`src/rtl/rtl_operand_pkg.sv`:
```
// Shared types and defaults for the operand skid buffer.
// Latency: n/a (types and constants only).
// Backpressure: n/a.
//
// Contents: skid state enum, default-width operand pair struct, default
// WIDTH / CNT_WIDTH constants.
package rtl_operand_pkg;

   localparam int DEF_WIDTH     = 4;
   localparam int DEF_CNT_WIDTH = 8;

   typedef enum logic [1:0] {
      EMPTY = 2'd0,
      ONE   = 2'd1,
      TWO   = 2'd2
   } skid_state_t;

   // Default-width view of an operand pair; parameterised instances build
   // the same layout locally at their own WIDTH.
   typedef struct packed {
      logic [DEF_WIDTH-1:0] in1;
      logic [DEF_WIDTH-1:0] in2;
   } operand_pair_t;

endpackage

```
`src/rtl/rtl_wrap_counter.sv`:
```
// Free-running event counter that wraps from all-ones back to zero.
// Latency: count reflects an inc one cycle after the edge that samples it.
// Backpressure: none; counts every cycle inc is high.
//
// Ports: CLK, RESET (sync, active-high), inc (count enable), count (value).
module rtl_wrap_counter #(
   parameter int WIDTH = 8
) (
   input  logic             CLK,
   input  logic             RESET,
   input  logic             inc,
   output logic [WIDTH-1:0] count
);

   logic [WIDTH-1:0] count_q;
   logic [WIDTH-1:0] count_d;

   always_comb begin
      count_d = count_q;
      if (inc) begin
         count_d = count_q + WIDTH'(1);
      end
   end

   always_ff @(posedge CLK) begin
      if (RESET) begin
         count_q <= '0;
      end else begin
         count_q <= count_d;
      end
   end

   assign count = count_q;

endmodule

```
`src/rtl/rtl_operand_skid.sv`:
```
// 2-entry ready/valid skid buffer for operand pairs feeding a downstream RTL block.
// Latency: 1 cycle from accept to handshake_valid when empty; 1 pair/cycle sustained.
// Backpressure: up_ready drops only when both entries are full; no comb path from handshake_ready.
//
// Ports: CLK, RESET (sync, active-high); upstream up_valid/up_ready/up_in1/up_in2;
// downstream handshake_valid/handshake_ready/in1/in2; occupancy (0..2);
// xfer_count (completed downstream transfers, wrapping).
// Optional: define RTL_OPERAND_SKID_ASSERT_EN to compile in protocol assertions.
module rtl_operand_skid
   import rtl_operand_pkg::*;
#(
   parameter int WIDTH     = DEF_WIDTH,
   parameter int CNT_WIDTH = DEF_CNT_WIDTH
) (
   input  logic                 CLK,
   input  logic                 RESET,
   input  logic                 up_valid,
   output logic                 up_ready,
   input  logic [WIDTH-1:0]     up_in1,
   input  logic [WIDTH-1:0]     up_in2,
   output logic                 handshake_valid,
   input  logic                 handshake_ready,
   output logic [WIDTH-1:0]     in1,
   output logic [WIDTH-1:0]     in2,
   output logic [1:0]           occupancy,
   output logic [CNT_WIDTH-1:0] xfer_count
);

   typedef struct packed {
      logic [WIDTH-1:0] in1;
      logic [WIDTH-1:0] in2;
   } pair_t;

   skid_state_t state_q, state_d;
   pair_t       main_q,  main_d;
   pair_t       skid_q,  skid_d;
   pair_t       up_pair;
   logic        push;
   logic        pop;

   assign up_pair = '{in1: up_in1, in2: up_in2};

   // Ready depends only on the state register and reset, so a downstream
   // stall never ripples combinationally back upstream.
   assign up_ready        = (state_q != TWO) && !RESET;
   assign handshake_valid = (state_q != EMPTY);
   assign push            = up_valid && up_ready;
   assign pop             = handshake_valid && handshake_ready;

   always_comb begin
      state_d = state_q;
      main_d  = main_q;
      skid_d  = skid_q;
      case (state_q)
         EMPTY: begin
            if (push) begin
               main_d  = up_pair;
               state_d = ONE;
            end
         end
         ONE: begin
            if (push && pop) begin
               // Head leaves as the new pair arrives: refill head directly.
               main_d = up_pair;
            end else if (push) begin
               skid_d  = up_pair;
               state_d = TWO;
            end else if (pop) begin
               // Head keeps its value so in1/in2 hold while empty.
               state_d = EMPTY;
            end
         end
         TWO: begin
            if (pop) begin
               main_d  = skid_q;
               state_d = ONE;
            end
         end
         default: begin
            state_d = EMPTY;
         end
      endcase
   end

   always_ff @(posedge CLK) begin
      if (RESET) begin
         state_q <= EMPTY;
         main_q  <= '0;
         skid_q  <= '0;
      end else begin
         state_q <= state_d;
         main_q  <= main_d;
         skid_q  <= skid_d;
      end
   end

   assign in1       = main_q.in1;
   assign in2       = main_q.in2;
   assign occupancy = state_q;

   // Reset takes priority inside the counter, so a pop during reset is not counted.
   rtl_wrap_counter #(
      .WIDTH (CNT_WIDTH)
   ) u_xfer_cnt (
      .CLK   (CLK),
      .RESET (RESET),
      .inc   (pop),
      .count (xfer_count)
   );

`ifdef RTL_OPERAND_SKID_ASSERT_EN
   a_stall_stable: assert property (@(posedge CLK) disable iff (RESET)
      (handshake_valid && !handshake_ready) |=> ($stable(in1) && $stable(in2)));

   a_state_legal: assert property (@(posedge CLK) disable iff (RESET)
      (state_q == EMPTY) || (state_q == ONE) || (state_q == TWO));

   a_no_pop_empty: assert property (@(posedge CLK) disable iff (RESET)
      !((state_q == EMPTY) && pop));

   a_full_not_ready: assert property (@(posedge CLK) disable iff (RESET)
      (state_q == TWO) |-> !up_ready);
`else
`endif

endmodule

```
`config.mk`:
```
export PLATFORM = ihp-sg13g2
export DESIGN_NAME = rtl_operand_skid
export DESIGN_NICKNAME = d
export VERILOG_FILES = /design/src/rtl/rtl_operand_pkg.sv /design/src/rtl/rtl_wrap_counter.sv /design/src/rtl/rtl_operand_skid.sv
export SDC_FILE = /design/constraint.sdc
export NUM_CORES = 1
export LEC_CHECK = 0
export ABC_AREA = 1
export BUFFER_PORTS_ARGS = -buffer_cell sg13g2_buf_4
export CAP_MARGIN = 10
export CELL_PAD_IN_SITES_DETAIL_PLACEMENT = 1
export CELL_PAD_IN_SITES_GLOBAL_PLACEMENT = 2
export CORE_ASPECT_RATIO = 1.25
export CORE_MARGIN = 24
export CORE_UTILIZATION = 36
export DETAILED_ROUTE_END_ITERATION = 7
export PLACE_DENSITY_LB_ADDON = 0.12
export SLEW_MARGIN = 20
export SYNTH_ARGS = -nofsm -noshare
export SYNTH_HDL_FRONTEND = slang
export SYNTH_HIERARCHICAL = 1
export SYNTH_SLANG_ARGS = --single-unit
```
`constraint.sdc`:
```
create_clock -name CLK -period 2.8 [get_ports CLK]
set_clock_uncertainty 0.15 [all_clocks]
set_input_delay 0.14 -clock CLK [delete_from_list [all_inputs] [get_ports CLK]]
set_output_delay 0.14 -clock CLK [all_outputs]
set_load 0.02 [all_outputs]
```
`ihp-sg13g2_excerpts/config.mk`:
```
# From ihp-sg13g2/config.mk (excerpt)
# The design's config.mk overrides what is set with ?=.
export DONT_USE_CELLS += \
sg13g2_lgcp_1 \
sg13g2_sighold \
sg13g2_slgcp_1 \
sg13g2_dfrbp_2
export MIN_ROUTING_LAYER    ?= Metal2
export MAX_ROUTING_LAYER    ?= Metal5
```
`ihp-sg13g2_excerpts/tech.lef`:
```
# From ihp-sg13g2/lef/sg13g2_tech.lef (excerpt)
LAYER Metal2
  TYPE ROUTING ;
  DIRECTION VERTICAL ;
  PITCH 0.48 ;
  WIDTH 0.20 ;
END Metal2
LAYER Metal3
  TYPE ROUTING ;
  DIRECTION HORIZONTAL ;
  PITCH 0.42 ;
  WIDTH 0.20 ;
END Metal3
LAYER Metal4
  TYPE ROUTING ;
  DIRECTION VERTICAL ;
  PITCH 0.48 ;
  WIDTH 0.20 ;
END Metal4
LAYER Metal5
  TYPE ROUTING ;
  DIRECTION HORIZONTAL ;
  PITCH 0.42 ;
  WIDTH 0.20 ;
END Metal5
# From ihp-sg13g2/lef/sg13g2_stdcell.lef (excerpt)
SITE CoreSite
  CLASS CORE ;
  SIZE 0.48 BY 3.78 ;
END CoreSite
```
`ihp-sg13g2_excerpts/setRC.tcl`:
```
# From ihp-sg13g2/setRC.tcl (excerpt)
# kohm/um and pF/um, for estimates until the routed wires are extracted.
set_layer_rc -layer Metal2 -resistance 2.53519E-03 -capacitance 1.69121E-04
set_layer_rc -layer Metal3 -resistance 1.54329E-03 -capacitance 1.82832E-04
set_layer_rc -layer Metal4 -resistance 6.31424E-04 -capacitance 1.66454E-04
set_layer_rc -layer Metal5 -resistance 6.84051E-04 -capacitance 8.57431E-05
set_wire_rc -signal -resistance 2.07259E-03 -capacitance 1.73072E-04
set_wire_rc -clock -resistance 2.48603E-03 -capacitance 1.44812E-04
```
`ihp-sg13g2_excerpts/cells.lib`:
```
/* An excerpt, not the whole library; the values are those that the flow read. Cells: for some kinds
   of gate, the type with the most total area after synthesis of the first run. It also covers part
   of the worst setup path after layout of the first run. Delay tables are given for some arcs of
   that path. Further tables are examples, with their first few index points only. Other cells,
   attributes and tables are omitted. */
/* ihp-sg13g2/lib/sg13g2_stdcell_typ_1p20V_25C.lib */
library (sg13g2_stdcell_typ_1p20V_25C) {
  delay_model : table_lookup;
  capacitive_load_unit (1,pf);
  leakage_power_unit : "1pW";
  time_unit : "1ns";
  voltage_unit : "1V";
  nom_temperature : 25;
  nom_voltage : 1.2;
  operating_conditions (sg13g2_stdcell_typ_1p20V_25C) {
    process : 1;
    temperature : 25;
    voltage : 1.2;
  }
  power_lut_template (POWER_7x7ds1) {
    variable_1 : input_transition_time;
    variable_2 : total_output_net_capacitance;
  }
  lu_table_template (TIMING_DELAY_7x7ds1) {
    variable_1 : input_net_transition;
    variable_2 : total_output_net_capacitance;
  }
  power_lut_template (passive_POWER_7x1ds1) {
    variable_1 : input_transition_time;
  }
  cell (sg13g2_a21oi_1) {
    area : 9.072;
    cell_leakage_power : 114.477;
    pin (Y) {
      direction : "output";
      function : "!((A1*A2)+B1)";
      internal_power () {
        related_pin : "B1";
        rise_power (POWER_7x7ds1) {
          index_1 ("0.0186, 0.0966, 0.174");
          index_2 ("0.001, 0.0234, 0.039");
          values ( \
            "0.00220478, 0.00264468, 0.0026041", \
            "0.00214634, 0.00240001, 0.00244723", \
            "0.00229774, 0.00232475, 0.00238325" \
          );
        }
      }
    }
    pin (A1) {
      direction : "input";
      capacitance : 0.00301392;
      rise_capacitance : 0.00298592;
      fall_capacitance : 0.00304192;
    }
    pin (A2) {
      direction : "input";
      capacitance : 0.00304949;
      rise_capacitance : 0.00309582;
      fall_capacitance : 0.00300316;
    }
    pin (B1) {
      direction : "input";
      capacitance : 0.00287829;
      rise_capacitance : 0.0029488;
      fall_capacitance : 0.00280779;
    }
  }
  cell (sg13g2_dfrbpq_1) {
    area : 48.9888;
    cell_leakage_power : 510.516;
    pin (Q) {
      direction : "output";
      function : "IQ";
    }
    pin (CLK) {
      direction : "input";
      capacitance : 0.00276968;
      rise_capacitance : 0.00296935;
      fall_capacitance : 0.00253673;
      internal_power () {
        rise_power (passive_POWER_7x1ds1) {
          index_1 ("0.0186, 0.0966");
          values ( \
            "0.0110468, 0.0106605" \
          );
        }
      }
    }
    pin (D) {
      direction : "input";
      capacitance : 0.00141962;
      rise_capacitance : 0.00140953;
      fall_capacitance : 0.00142972;
    }
    pin (RESET_B) {
      direction : "input";
      capacitance : 0.00508666;
      rise_capacitance : 0.00509659;
      fall_capacitance : 0.00507838;
    }
    ff (IQ,IQN) {
      clear : "RESET_B'";
      clocked_on : "CLK";
      next_state : "D";
    }
  }
  cell (sg13g2_inv_1) {
    area : 5.4432;
    cell_leakage_power : 63.0032;
    pin (Y) {
      direction : "output";
      function : "!(A)";
    }
    pin (A) {
      direction : "input";
      capacitance : 0.00286745;
      rise_capacitance : 0.0029192;
      fall_capacitance : 0.00281571;
    }
  }
  cell (sg13g2_inv_2) {
    area : 7.2576;
    pin (Y) {
      direction : "output";
      function : "!(A)";
      timing () {
        related_pin : "A";
        timing_sense : negative_unate;
        timing_type : combinational;
        cell_fall (TIMING_DELAY_7x7ds1) {
          index_1 ("0.0186, 0.0966, 0.174, 0.3294, 0.6408, 1.263, 2.5074");
          index_2 ("0.001, 0.0468, 0.078, 0.1296, 0.216, 0.36, 0.6");
          values ( \
            "0.0173028, 0.0716669, 0.106156, 0.163123, 0.258475, 0.417396, 0.68226", \
            "0.0342181, 0.117249, 0.15504, 0.213225, 0.308645, 0.46743, 0.732307", \
            "0.0429622, 0.15119, 0.195612, 0.259395, 0.357625, 0.516723, 0.781222", \
            "0.0539328, 0.201876, 0.259013, 0.336465, 0.4471, 0.613105, 0.878538", \
            "0.0687964, 0.27678, 0.354385, 0.456963, 0.594909, 0.787725, 1.07158", \
            "0.0883517, 0.380479, 0.491683, 0.632519, 0.819937, 1.06572, 1.40555", \
            "0.113438, 0.515765, 0.676644, 0.88139, 1.14059, 1.48104, 1.92428" \
          );
        }
      }
    }
    pin (A) {
      direction : "input";
      capacitance : 0.00567488;
      rise_capacitance : 0.0057764;
      fall_capacitance : 0.00557335;
    }
  }
  cell (sg13g2_nand3_1) {
    area : 9.072;
    cell_leakage_power : 87.1848;
    pin (Y) {
      direction : "output";
      function : "!(A*B*C)";
    }
    pin (A) {
      direction : "input";
      capacitance : 0.00287977;
      rise_capacitance : 0.00291574;
      fall_capacitance : 0.0028438;
    }
    pin (B) {
      direction : "input";
      capacitance : 0.00300949;
      rise_capacitance : 0.00311491;
      fall_capacitance : 0.00290407;
    }
    pin (C) {
      direction : "input";
      capacitance : 0.00297917;
      rise_capacitance : 0.00310025;
      fall_capacitance : 0.00285809;
    }
  }
  cell (sg13g2_nor2_1) {
    area : 7.2576;
    cell_leakage_power : 82.9235;
    pin (Y) {
      direction : "output";
      function : "!(A+B)";
    }
    pin (A) {
      direction : "input";
      capacitance : 0.00304068;
      rise_capacitance : 0.00301218;
      fall_capacitance : 0.00306918;
    }
    pin (B) {
      direction : "input";
      capacitance : 0.00291906;
      rise_capacitance : 0.00299277;
      fall_capacitance : 0.00284534;
    }
  }
  cell (sg13g2_nor2b_1) {
    area : 9.072;
    pin (Y) {
      direction : "output";
      function : "!(A+!B_N)";
      timing () {
        related_pin : "B_N";
        timing_sense : positive_unate;
        timing_type : combinational;
        cell_rise (TIMING_DELAY_7x7ds1) {
          index_1 ("0.0186, 0.0966, 0.174, 0.3294, 0.6408, 1.263, 2.5074");
          index_2 ("0.001, 0.0234, 0.039, 0.0648, 0.108, 0.18, 0.3");
          values ( \
            "0.0718906, 0.203199, 0.292994, 0.441362, 0.689935, 1.10338, 1.79305", \
            "0.105429, 0.236985, 0.327056, 0.475574, 0.724119, 1.13847, 1.82787", \
            "0.126989, 0.258726, 0.348764, 0.49739, 0.746092, 1.15988, 1.85035", \
            "0.15766, 0.290193, 0.380441, 0.529099, 0.777586, 1.19165, 1.88131", \
            "0.199678, 0.335331, 0.425212, 0.574097, 0.822785, 1.23694, 1.92687", \
            "0.257633, 0.399417, 0.489182, 0.638048, 0.887326, 1.3009, 1.99071", \
            "0.33249, 0.488753, 0.578974, 0.728364, 0.977157, 1.39116, 2.08124" \
          );
        }
      }
    }
    pin (A) {
      direction : "input";
      capacitance : 0.00292348;
      rise_capacitance : 0.00299738;
      fall_capacitance : 0.00284958;
    }
    pin (B_N) {
      direction : "input";
      capacitance : 0.00226593;
      rise_capacitance : 0.00229613;
      fall_capacitance : 0.00223574;
    }
  }
}
```
* Cells and area after synthesis of the first run, for the excerpt's cell types *
instances and area
  library cell      number  area (um^2)
  dfrbpq_1          26      1,273.7
  a21oi_1           19      172.4
  nor2_1            20      145.2
  nand3_1           13      117.9
  inv_1             17      92.5
  nor2b_1           10      90.7
  inv_2             2       14.5
  other types (14)  52      466.3
  total             159     2,373.2

* Worst setup path after layout of the first run, arc by arc *
Loads are pin plus wire capacitance. Wire resistance can move a delay away from a plain table lookup.

launch
  path kind = register -> register
  clock arrival at the launching flip-flop = 0.1966 ns

arcs
  library cell  pins      edges         input wire delay (ns)  input slew (ns)  fanout  load capacitance (pF)  cell delay (ns)
  dfrbpq_1      CLK -> Q  rise -> rise  0.0000                 0.0487           4       0.0223                 0.2329
  inv_2         A -> Y    rise -> fall  0.0003                 0.0975           3       0.0157                 0.0611
  a21oi_1       A1 -> Y   fall -> rise  0.0001                 0.0427           3       0.0160                 0.1443
  nand3_1       A -> Y    rise -> fall  0.0002                 0.1561           1       0.0047                 0.1085
  nand2_1       A -> Y    fall -> rise  0.0001                 0.0832           3       0.0112                 0.0776
  buf_1         A -> X    rise -> rise  0.0001                 0.0655           8       0.0390                 0.1790
  nand2_2       B -> Y    rise -> fall  0.0006                 0.1641           8       0.0362                 0.1675
  nand2b_1      B -> Y    fall -> rise  0.0008                 0.1364           1       0.0036                 0.0703
  nor2b_1       B_N -> Y  rise -> rise  0.0000                 0.0514           1       0.0046                 0.1073

end of the path
  data arrival time = 1.3471 ns
  data required time = 2.7208 ns
  slack = 1.3737 ns

==> results.toml, run 1 <==
[synthesis]
syn_avg_cell_area_um2 = 14.93
synth.distinct_cells = 21
yosysWarnings = 4
ys_seq_area_share_pct = 53.67
synthesis.area_um2 = 2373
synth_ff_type = "dfrbpq_1"
ys_top_cells_by_area = "dfrbpq_1 (54%), a21oi_1 (7.3%), nor2_1 (6.1%), nand3_1 (5.0%), nand2_1 (4.3%)"
yosysMostFrequentCell = "dfrbpq_1"
synth_top_area_share_pct = 53.67
synth_top_area_cell = "dfrbpq_1"
ys_top_cells_by_count = "dfrbpq_1 (26), nor2_1 (20), a21oi_1 (19), inv_1 (17), nand2_1 (14)"
ys_ff_latch = 26
synthCells = 159

[detailed_routing]
vias = 1176
routed_wl_mm = 5.103
metal3_length_mm = 2.090
drt_pass1_iterations = 4
routedWlPerCell_um = 22.00
drt_iter0_markers = 67
ant_nets = 0
viasPerCell = 5.069
dr_wl_metal4_um = 28
drc = 0
wl_metal2_mm = 2.985

[min_path]
hold_path_class = "input port to register"

[global_routing]
grt_pass1_wl_mm = 8.395
grt_usage_pct = 4.521
grt.overflow.total = 0
grt_max_degree = 9
antenna_found_initial = 0
grt_pass1_vias = 1277

[sta]
setup_viol = 0
clock.fmax_mhz = 701.1
relSlewSlack_pct = 92.76
drv_fanout = 0
period_share_pct = 50.94
finalWorstSetupSlack_ps = 1374
min_period_ps = 1426
tightest_slew_ps = 181.5
setup_tns_ps = 0
rsz0062_at_grt = "no"
hold_viol_final = 0
slew_violations = 0

[placed_design]
dpl_worst_slack_ps = 1383
dp_hpwl_mm = 4.209
place.gp.congestion = 0.4938
postPlaceCellArea_um2 = 3032
port_buffers = 31

[floorplanning]
start_util_pct = 37.66
coreArea_um2 = 6301
die_x_um = 120.6
dieArea_um2 = 16740
die-height_um = 138.8
taps = 0
num_io_pins = 32
rows = 23

[cells_and_area]
final_area_um2 = 3213
seq_area_um2 = 1274
drive_gt1_share_pct = 19.40
fin_nets = 244
multiInputGateArea_um2 = 947.1
fill_cells = 454
fin_util_pct = 50.99
areaGrowthSynthToFinish_pct = 35.40
diodes = 0

[clocking]
cts-buffers-inserted = 5
postCtsSetupBuffers = 0
cts_tree = "built"
insertion_delay_ps = 200
h-tree-depth = 2
ctsResizeCount = 0
clk_pin_slew_ps = 50
clockBufferDepth = 2
postCtsHoldBufs = 5
cts_sinks = 26
root_buffer = "buf_4"

[worst_setup_path]
critPathKind = "register to register"
end_kind = "register"
cp_max_fo = 8
crit_arrival_ps = 1350
startpoint_type = "register"
worstPathRequired_ps = 2720

[pwr]
total_power_mw = 0.7822
power_density_nw_per_um2 = 243.4
peakVddDrop_v = 0.001566
power.leakage_nw = 186.0

[run_status]
status = "completed"

[run]
cap_violations = 0
## through the flow
step | hold slack [ps] | instances
floorplan | 42.72 | 183
CTS | 3.015 | 231
global placement | 129.3 | 219
finish | 19.86 | 232
global route | 19.75 | 232
detailed placement | 134.2 | 219
## registers in the layout, indices dropped and copies added, names as in the netlist
name              count
in1                   4
in2                   4
occupancy             2
skid_q                8
u_xfer_cnt/count      8
## layout by cell type (no fill, tap or decap)
| master | count |
|---|---|
| buf_4 | 36 |
| dfrbpq_1 | 26 |
| tiehi | 26 |
| nor2_1 | 20 |
| inv_1 | 19 |
| a21oi_1 | 19 |
| nand2_1 | 14 |
| nand3_1 | 13 |
| nor2b_1 | 10 |
| o21ai_1 | 9 |
| buf_1 | 9 |
| nand2b_1 | 8 |
| nor3_1 | 7 |
| dlygate4sd3_1 | 6 |
| inv_2 | 2 |
| nand2_2 | 2 |
| a21oi_2 | 1 |
| nor2_2 | 1 |
| nor3_2 | 1 |
| nand4_1 | 1 |
| nand2b_2 | 1 |
| nor2b_2 | 1 |
## final cells by class
cell class              count  area share [%]
clock buffers               5           2.259
clock inverters             2          0.3388
inverters                  19           3.331
multi-input cells         108           29.47
flip-flops and latches     26           39.64
tie cells                  26           5.872
repair buffers             46           19.09
## per-layer routing
layer	global-route usage (%)	vias to the layer above	part of all wire, %
Metal4	0	0	0.55
Metal1	-	654	-
Metal3	6.275	8	41
Metal5	0	-	0
Metal2	12.45	514	58
## logic make-up (layout without fill, tap and decap cells)
group	after synthesis	after routing	synth area share, %
AO/OA/AOI/OAI	29	29	11.31
flip-flops	26	26	53.67
buffers and inverters	23	72	5.810
AND/OR/NAND/NOR	79	79	28.59
other	2	26	0.6116
## worst paths after layout
check / startpoint / to / slack [ps] / cells after the start
worst max-delay path: occupancy[0] / in1[0] / 1370 / 8
worst min register to register: skid_q[0] / skid_q[0] / 150 / 2
worst min-delay path: RESET / in2[3] / 20 / 4
worst max register to register: occupancy[0] / in1[0] / 1370 / 8
## worst max-delay path, stage by stage (launching register included)
cell and delay, ps:
dfrbpq_1 230, inv_2 60, a21oi_1 140, nand3_1 110, nand2_1 80, buf_1 180
nand2_2 170, nand2b_1 70, nor2b_1 110
## where the power goes
| group | total (mW) | switching, mW | internal [mW] |
|---|---|---|---|
| Combinational | 0.102 | 0.0505 | 0.0518 |
| Sequential | 0.530 | 0.00645 | 0.523 |
| Clock | 0.150 | 0.0817 | 0.0683 |
Power figures use the tool's default switching activity.
==> run 2: changes to the inputs <==
--- a/config.mk
+++ b/config.mk
@@ -5,14 +5,14 @@
 export SDC_FILE = /design/constraint.sdc
 export NUM_CORES = 1
 export LEC_CHECK = 0
-export ABC_AREA = 1
+export ABC_AREA = 0
 export BUFFER_PORTS_ARGS = -buffer_cell sg13g2_buf_4
 export CAP_MARGIN = 10
 export CELL_PAD_IN_SITES_DETAIL_PLACEMENT = 1
 export CELL_PAD_IN_SITES_GLOBAL_PLACEMENT = 2
 export CORE_ASPECT_RATIO = 1.25
 export CORE_MARGIN = 24
-export CORE_UTILIZATION = 36
+export CORE_UTILIZATION = 35
 export DETAILED_ROUTE_END_ITERATION = 7
 export PLACE_DENSITY_LB_ADDON = 0.12
 export SLEW_MARGIN = 20
==> constraint.sdc (replaced) <==
create_clock -name CLK -period 1.45 [get_ports CLK]
set_clock_uncertainty 0.15 [all_clocks]
set_input_delay 0.0725 -clock CLK [delete_from_list [all_inputs] [get_ports CLK]]
set_output_delay 0.0725 -clock CLK [all_outputs]
set_load 0.02 [all_outputs]
==> run 2 against run 1 <==
First-iteration DRC count down 19%. Power grew 87%. Routed wire length down 3.8%. Clock-buffer cell count is the same. Worst setup slack worse by 1200 ps. Sequential power is 91% higher. Global-route usage fell by 0.44 points. Via count down 2.7%.
==> results.toml, run 2 <==
[sta]
hold_viol_final = 0
hold_ws_ps = 12.22
drv_fanout = 0
slew_violations = 0
tightest_slew_ps = 248.9
rsz0062_at_grt = "no"
min_period_ps = 1285
setup_tns_ps = 0
setup_viol = 0
period_share_pct = 88.61
relSlewSlack_pct = 90.07
clock.fmax_mhz = 778.3

[worst_setup_path]
crit_arrival_ps = 1210
worstPathRequired_ps = 1380
reg2reg_depth = 7
critPathKind = "input port to register"
startpoint_type = "input port"
path_common_cell = "buf_1"
crit_chain = "dlygate4sd3_1 > buf_4 > inv_1 > a21oi_2 > nand4_1 > buf_1 > buf_1 > xnor2_1 > nor2_1"
cp.buffers_inverters = 5
r2r-end = "u_xfer_cnt/count[3]"
worst_path_largest_cell_delay_ps = 350
critical-path-top-delay-family = "buffers and inverters"
slowest_stage = "dlygate4sd3_1"
cp_max_fo = 8
rr_startpoint = "occupancy[0]"
r2r_slack_ps = 200
end_kind = "register"

[placed_design]
place_inst = 207
port_buffers = 31
dp_hpwl_mm = 3.918
place.gp.congestion = 0.4787

[detailed_routing]
routed_wl_mm = 4.908
highest_layer = "Metal4"
drt_iter0_markers = 54
ant_nets = 0
routedWlPerCell_um = 22.01
vias = 1144
metal3_length_mm = 1.876
wl_metal2_mm = 2.946
drt_pass1_iterations = 4
drc = 0
viasPerCell = 5.130
dr_wl_metal4_um = 85

[floorplanning]
coreArea_um2 = 6793
die_x_um = 123.2
die-height_um = 142.0
num_io_pins = 32
start_util_pct = 36.40
taps = 0
dieArea_um2 = 17490
rows = 24

[cells_and_area]
layoutNonFillerInstCount = 223
multiInputGateArea_um2 = 1072
fill_cells = 481
diodes = 0
final_common_cell = "buf_4"
fin_nets = 235
seq_area_um2 = 1274
drive_gt1_share_pct = 18.39
fin_util_pct = 48.93
areaGrowthSynthToFinish_pct = 34.41
mostFrequentLayoutCells = "buf_4 (36), dfrbpq_1 (26), tiehi (26)"

[synthesis]
synth_ff_type = "dfrbpq_1"
yosysWarnings = 4
synth.distinct_cells = 25
syn_avg_cell_area_um2 = 16.82
synthCells = 147
ys_ff_latch = 26
ys_seq_area_share_pct = 51.50
synthesis.area_um2 = 2473
synth_top_area_cell = "dfrbpq_1"
ys_top_cells_by_area = "dfrbpq_1 (52%), a21oi_1 (8.4%), nand2b_1 (6.2%), nand2_1 (6.2%), mux2_1 (5.9%)"
synth_top_area_share_pct = 51.50
ys_top_cells_by_count = "dfrbpq_1 (26), a21oi_1 (23), nand2_1 (21), nand2b_1 (17)"
yosysMostFrequentCell = "dfrbpq_1"

[clocking]
cts_tree = "built"
h-tree-depth = 2
clk_pin_slew_ps = 50
cts-buffers-inserted = 5
cts_sinks = 26
root_buffer = "buf_4"
insertion_delay_ps = 200
postCtsSetupBuffers = 0
clockBufferDepth = 2

[global_routing]
grt.overflow.total = 0
grt_max_degree = 9
antenna_found_initial = 0
grt_pass1_vias = 1188
grt_pass1_wl_mm = 7.776
grt_usage_pct = 4.082

[pwr]
p_clk_share_pct = 20.5
power.switching_mw = 0.2485
seqPwrFrac_pct = 68.9
power.leakage_nw = 212.8
pwr-share-comb_pct = 10.6
intPower_mw = 1.212
peakVddDrop_v = 0.003514
total_power_mw = 1.461
power_density_nw_per_um2 = 439.4
switching_share_pct = 17.01

[run_status]
status = "completed"

[min_path]
min_path_cells = 5
min_to = "skid_q[4]"
hold_path_class = "input port to register"
worstHoldStart = "up_valid"

[run]
cap_violations = 0
run 2: cell types whose count changed after synthesis, sizes merged, moves of 3 or more:
cell / before / now
o21ai: 9 / 6
or3: 0 / 4
nand3: 13 / 2
inv: 19 / 4
nand2: 16 / 21
nor3: 8 / 2
nand2b: 9 / 18
buf: 4 / 7
mux2: 0 / 8
a21oi: 20 / 24
nor2: 21 / 7
run 2: tightest hold or removal path: cells and delay by family:
kind / cells / cell delay [ps]
compound gates: 1 / 50
buf+inv: 1 / 60
simple gates: 3 / 140
run 2: per-stage QoR:
step / worst slack, ps / cell area (µm²)
5_1_grt: 69.64 / 3324
3_3_place_gp: 214.8 / 3088
2_1_floorplan: 273.5 / 2647
4_1_cts: 98.41 / 3319
6_report: 165.1 / 3324
3_5_place_dp: 154.5 / 3088
run 2: what timing repair did:
action / 4_1_cts / 5_1_grt
hold endpoints to repair: 9 / 0
endpoints found under the setup margin: 0 / 1
hold buffers: 9 / 0
resized for setup: 0 / 1
run 2: how the worst max path moves through the flow:
| stage | start | to | slack [ps] | cells after the start |
|---|---|---|---|---|
| global route | handshake_ready | u_xfer_cnt/count[3] | 70 | 9 |
| global placement | occupancy[1] | u_xfer_cnt/count[3] | 210 | 7 |
| CTS | handshake_ready | u_xfer_cnt/count[3] | 100 | 9 |
| detailed placement | occupancy[0] | u_xfer_cnt/count[3] | 150 | 7 |
| floorplan | occupancy[0] | u_xfer_cnt/count[7] | 270 | 6 |
| finish | handshake_ready | u_xfer_cnt/count[3] | 170 | 9 |
run 2: final cells by class:
cell class / instances / share of cell area (%)
clock buffer: 5 / 2.183
clock inverter: 2 / 0.3275
timing repair buffer: 52 / 20.58
inverter: 4 / 0.6550
tie: 26 / 5.677
multi-input combinational: 108 / 32.26
sequential: 26 / 38.32
run 2: cell families (layout without fill, tap and decap cells):
| logic type | count (synthesis) | in the layout | synth area share, % |
|---|---|---|---|
| AO/OA/AOI/OAI | 31 | 31 | 11.74 |
| XOR/XNOR | 4 | 4 | 2.348 |
| buffers and inverters | 11 | 63 | 4.769 |
| flip-flops | 26 | 26 | 51.50 |
| multiplexers | 8 | 8 | 5.869 |
| other | 2 | 26 | 0.5869 |
| AND/OR/NAND/NOR | 65 | 65 | 23.18 |
run 2: power groups by stage:
stage	registers, mW	clock network, mW	logic, mW
after global placement	1.02	0	0.139
after detailed placement	1.02	0	0.142
after CTS	1.00	0.320	0.158
after floorplan	1.03	0	0.0714
after global routing	1.01	0.347	0.171
final	1.01	0.299	0.155
run 2: layer usage:
layer / GRT usage, % / up-vias
Metal4: 0 / 0
Metal5: 0 / -
Metal3: 5.363 / 18
Metal2: 11.88 / 493
Metal1: - / 633
==> run 3: changes to the inputs <==
--- a/config.mk
+++ b/config.mk
@@ -12,8 +12,10 @@
 export CELL_PAD_IN_SITES_GLOBAL_PLACEMENT = 2
 export CORE_ASPECT_RATIO = 1.25
 export CORE_MARGIN = 24
-export CORE_UTILIZATION = 35
+export CORE_UTILIZATION = 33
+export CTS_BUF_LIST = sg13g2_buf_2 sg13g2_buf_4 sg13g2_buf_8
 export DETAILED_ROUTE_END_ITERATION = 7
+export GPL_ROUTABILITY_DRIVEN = 0
 export PLACE_DENSITY_LB_ADDON = 0.12
 export SLEW_MARGIN = 20
 export SYNTH_ARGS = -nofsm -noshare
==> constraint.sdc (replaced) <==
create_clock -name CLK -period 1.04 [get_ports CLK]
set_clock_uncertainty 0.15 [all_clocks]
set_input_delay 0.052 -clock CLK [delete_from_list [all_inputs] [get_ports CLK]]
set_output_delay 0.052 -clock CLK [all_outputs]
set_load 0.02 [all_outputs]
==> run 3 against run 2 <==
The flow now finishes with violations (negative hold slack, negative setup slack). First-iteration DRC count fell by 31%. Highest routed layer unchanged. Flip-flop and latch count unchanged. Combinational power is 63% higher.
==> results.toml, run 3 (synthesis gave the netlist of run 2 again) <==
[run_status]
status = "complete, but fails checks"
violations = "negative hold slack, negative setup slack"

[floorplanning]
die_x_um = 125.4
die-height_um = 144.8
rows = 24
taps = 0
dieArea_um2 = 18160
coreArea_um2 = 7011
num_io_pins = 32
start_util_pct = 35.27

[global_routing]
antenna_found_initial = 0
grt_max_degree = 9
grt_usage_pct = 4.226
grt.overflow.total = 0
grt_pass1_vias = 1353
grt_pass1_wl_mm = 8.625

[clocking]
cts_sinks = 26
clk_pin_slew_ps = 50
cts_tree = "built"
h-tree-depth = 2
root_buffer = "buf_4"
clockBufferDepth = 2
insertion_delay_ps = 200
cts-buffers-inserted = 5

[sta]
slew_violations = 0
clock.fmax_mhz = 914.1
hold_ws_ps = -8.079
min_period_ps = 1094
setup_viol = 23
setup_tns_ps = -720.8
hold_viol_final = 1
relSlewSlack_pct = 91.94
tightest_slew_ps = 202.0
drv_fanout = 0
rsz0062_at_grt = "yes"
period_share_pct = 105.2
finalWorstSetupSlack_ps = -53.97

[worst_setup_path]
worst_path_largest_cell_delay_ps = 200
rr_startpoint = "occupancy[1]"
startpoint_type = "register"
cp_max_fo = 8
worstPathRequired_ps = 970
critPathKind = "register to register"
crit_chain = "nand2b_2 > nor3_2 > buf_8 > nand2b_1 > a21oi_2"
end_kind = "register"
crit_arrival_ps = 1030
setup.worst_path.start = "occupancy[1]"
slowest_stage = "dfrbpq_2"

[pwr]
peakVddDrop_v = 0.005120
power_density_nw_per_um2 = 567.5
total_power_mw = 2.083
power.leakage_nw = 210.0

[min_path]
worstHoldStart = "handshake_ready"
hold_path_class = "input port to register"

[cells_and_area]
final_common_cell = "buf_4"
areaGrowthSynthToFinish_pct = 48.42
diodes = 0
drive_gt1_share_pct = 31.97
fin_nets = 255
fill_cells = 481
mostFrequentLayoutCells = "buf_4 (38), tiehi (26), dfrbpq_1 (24)"
fin_util_pct = 52.36

[run]
cap_violations = 0

[detailed_routing]
drc = 0
routedWlPerCell_um = 22.05
drt_pass1_iterations = 4
ant_nets = 0
viasPerCell = 5.045
vias = 1231
drt_iter0_markers = 37
routed_wl_mm = 5.381

[placed_design]
dp_hpwl_mm = 4.182
dpl_worst_slack_ps = -41.40
port_buffers = 31
==> run 3: cell types whose count changed in the layout (fill, tap and decap cells not counted), moves of 2 or more <==
cell      before  now
a21oi_1       22   14
nand2_2        0   10
buf_4         36   38
dfrbpq_1      26   24
nand2_1       21   11
buf_1         12   21
a21oi_2        2   10
inv_2          0    2
buf_2          0    6
buf_8          0    5
dfrbpq_2       0    2
inv_1          6    4
==> run 3: worst paths after layout <==
kind	to	slack, ps	cells after the start
worst max-delay path	skid_q[0]	-50	5
worst min-delay path	occupancy[0]	-8	5
worst max register to register	skid_q[0]	-50	5
worst min register to register	skid_q[5]	160	2
==> run 3: layout make-up <==
class	count	area, µm²	area share (%)
repair buffers	72	925.3	25.21
clock inverters	2	10.89	0.2966
clock buffers	6	81.65	2.224
flip-flops and latches	26	1277	34.80
inverters	4	25.40	0.6920
multi-input cells	108	1161	31.64
tie cells	26	188.7	5.141
==> run 3: worst max-delay path: cells and delay by family (launching register included) <==
family          cells  cell delay, ps
simple gates        3             420
buf+inv             1             140
flops               1             200
compound gates      1              60
==> run 3: metal layers <==
metal	share of wire (%)	GRT usage, %	wire, µm
Metal2	57	10.99	3068
Metal3	42	6.400	2277
Metal4	0.67	0	36
Metal5	0	0	0
==> run 3: repair_timing <==
action                                 4_1_cts  5_1_grt
setup buffers                                6        3
hold buffers                                 8        0
endpoints found under the hold margin       10        0
gates resized for setup                     11       16
pin swaps                                    8        7
setup endpoints to repair                   20       25
==> run 3: stage by stage <==
step	hold WS (ps)	std cells	instance area (µm²)
after floorplan	-45.28	171	2660
after global placement	74.76	220	3251
after detailed placement	81.76	220	3251
after CTS	-14.08	242	3574
after global routing	4.233	244	3671
final	-8.079	244	3671
==> run 3: where the power goes <==
group	switching [mW]	internal, mW
Sequential	0.0126	1.39
Clock	0.227	0.202
Combinational	0.114	0.138
Total	0.354	1.73
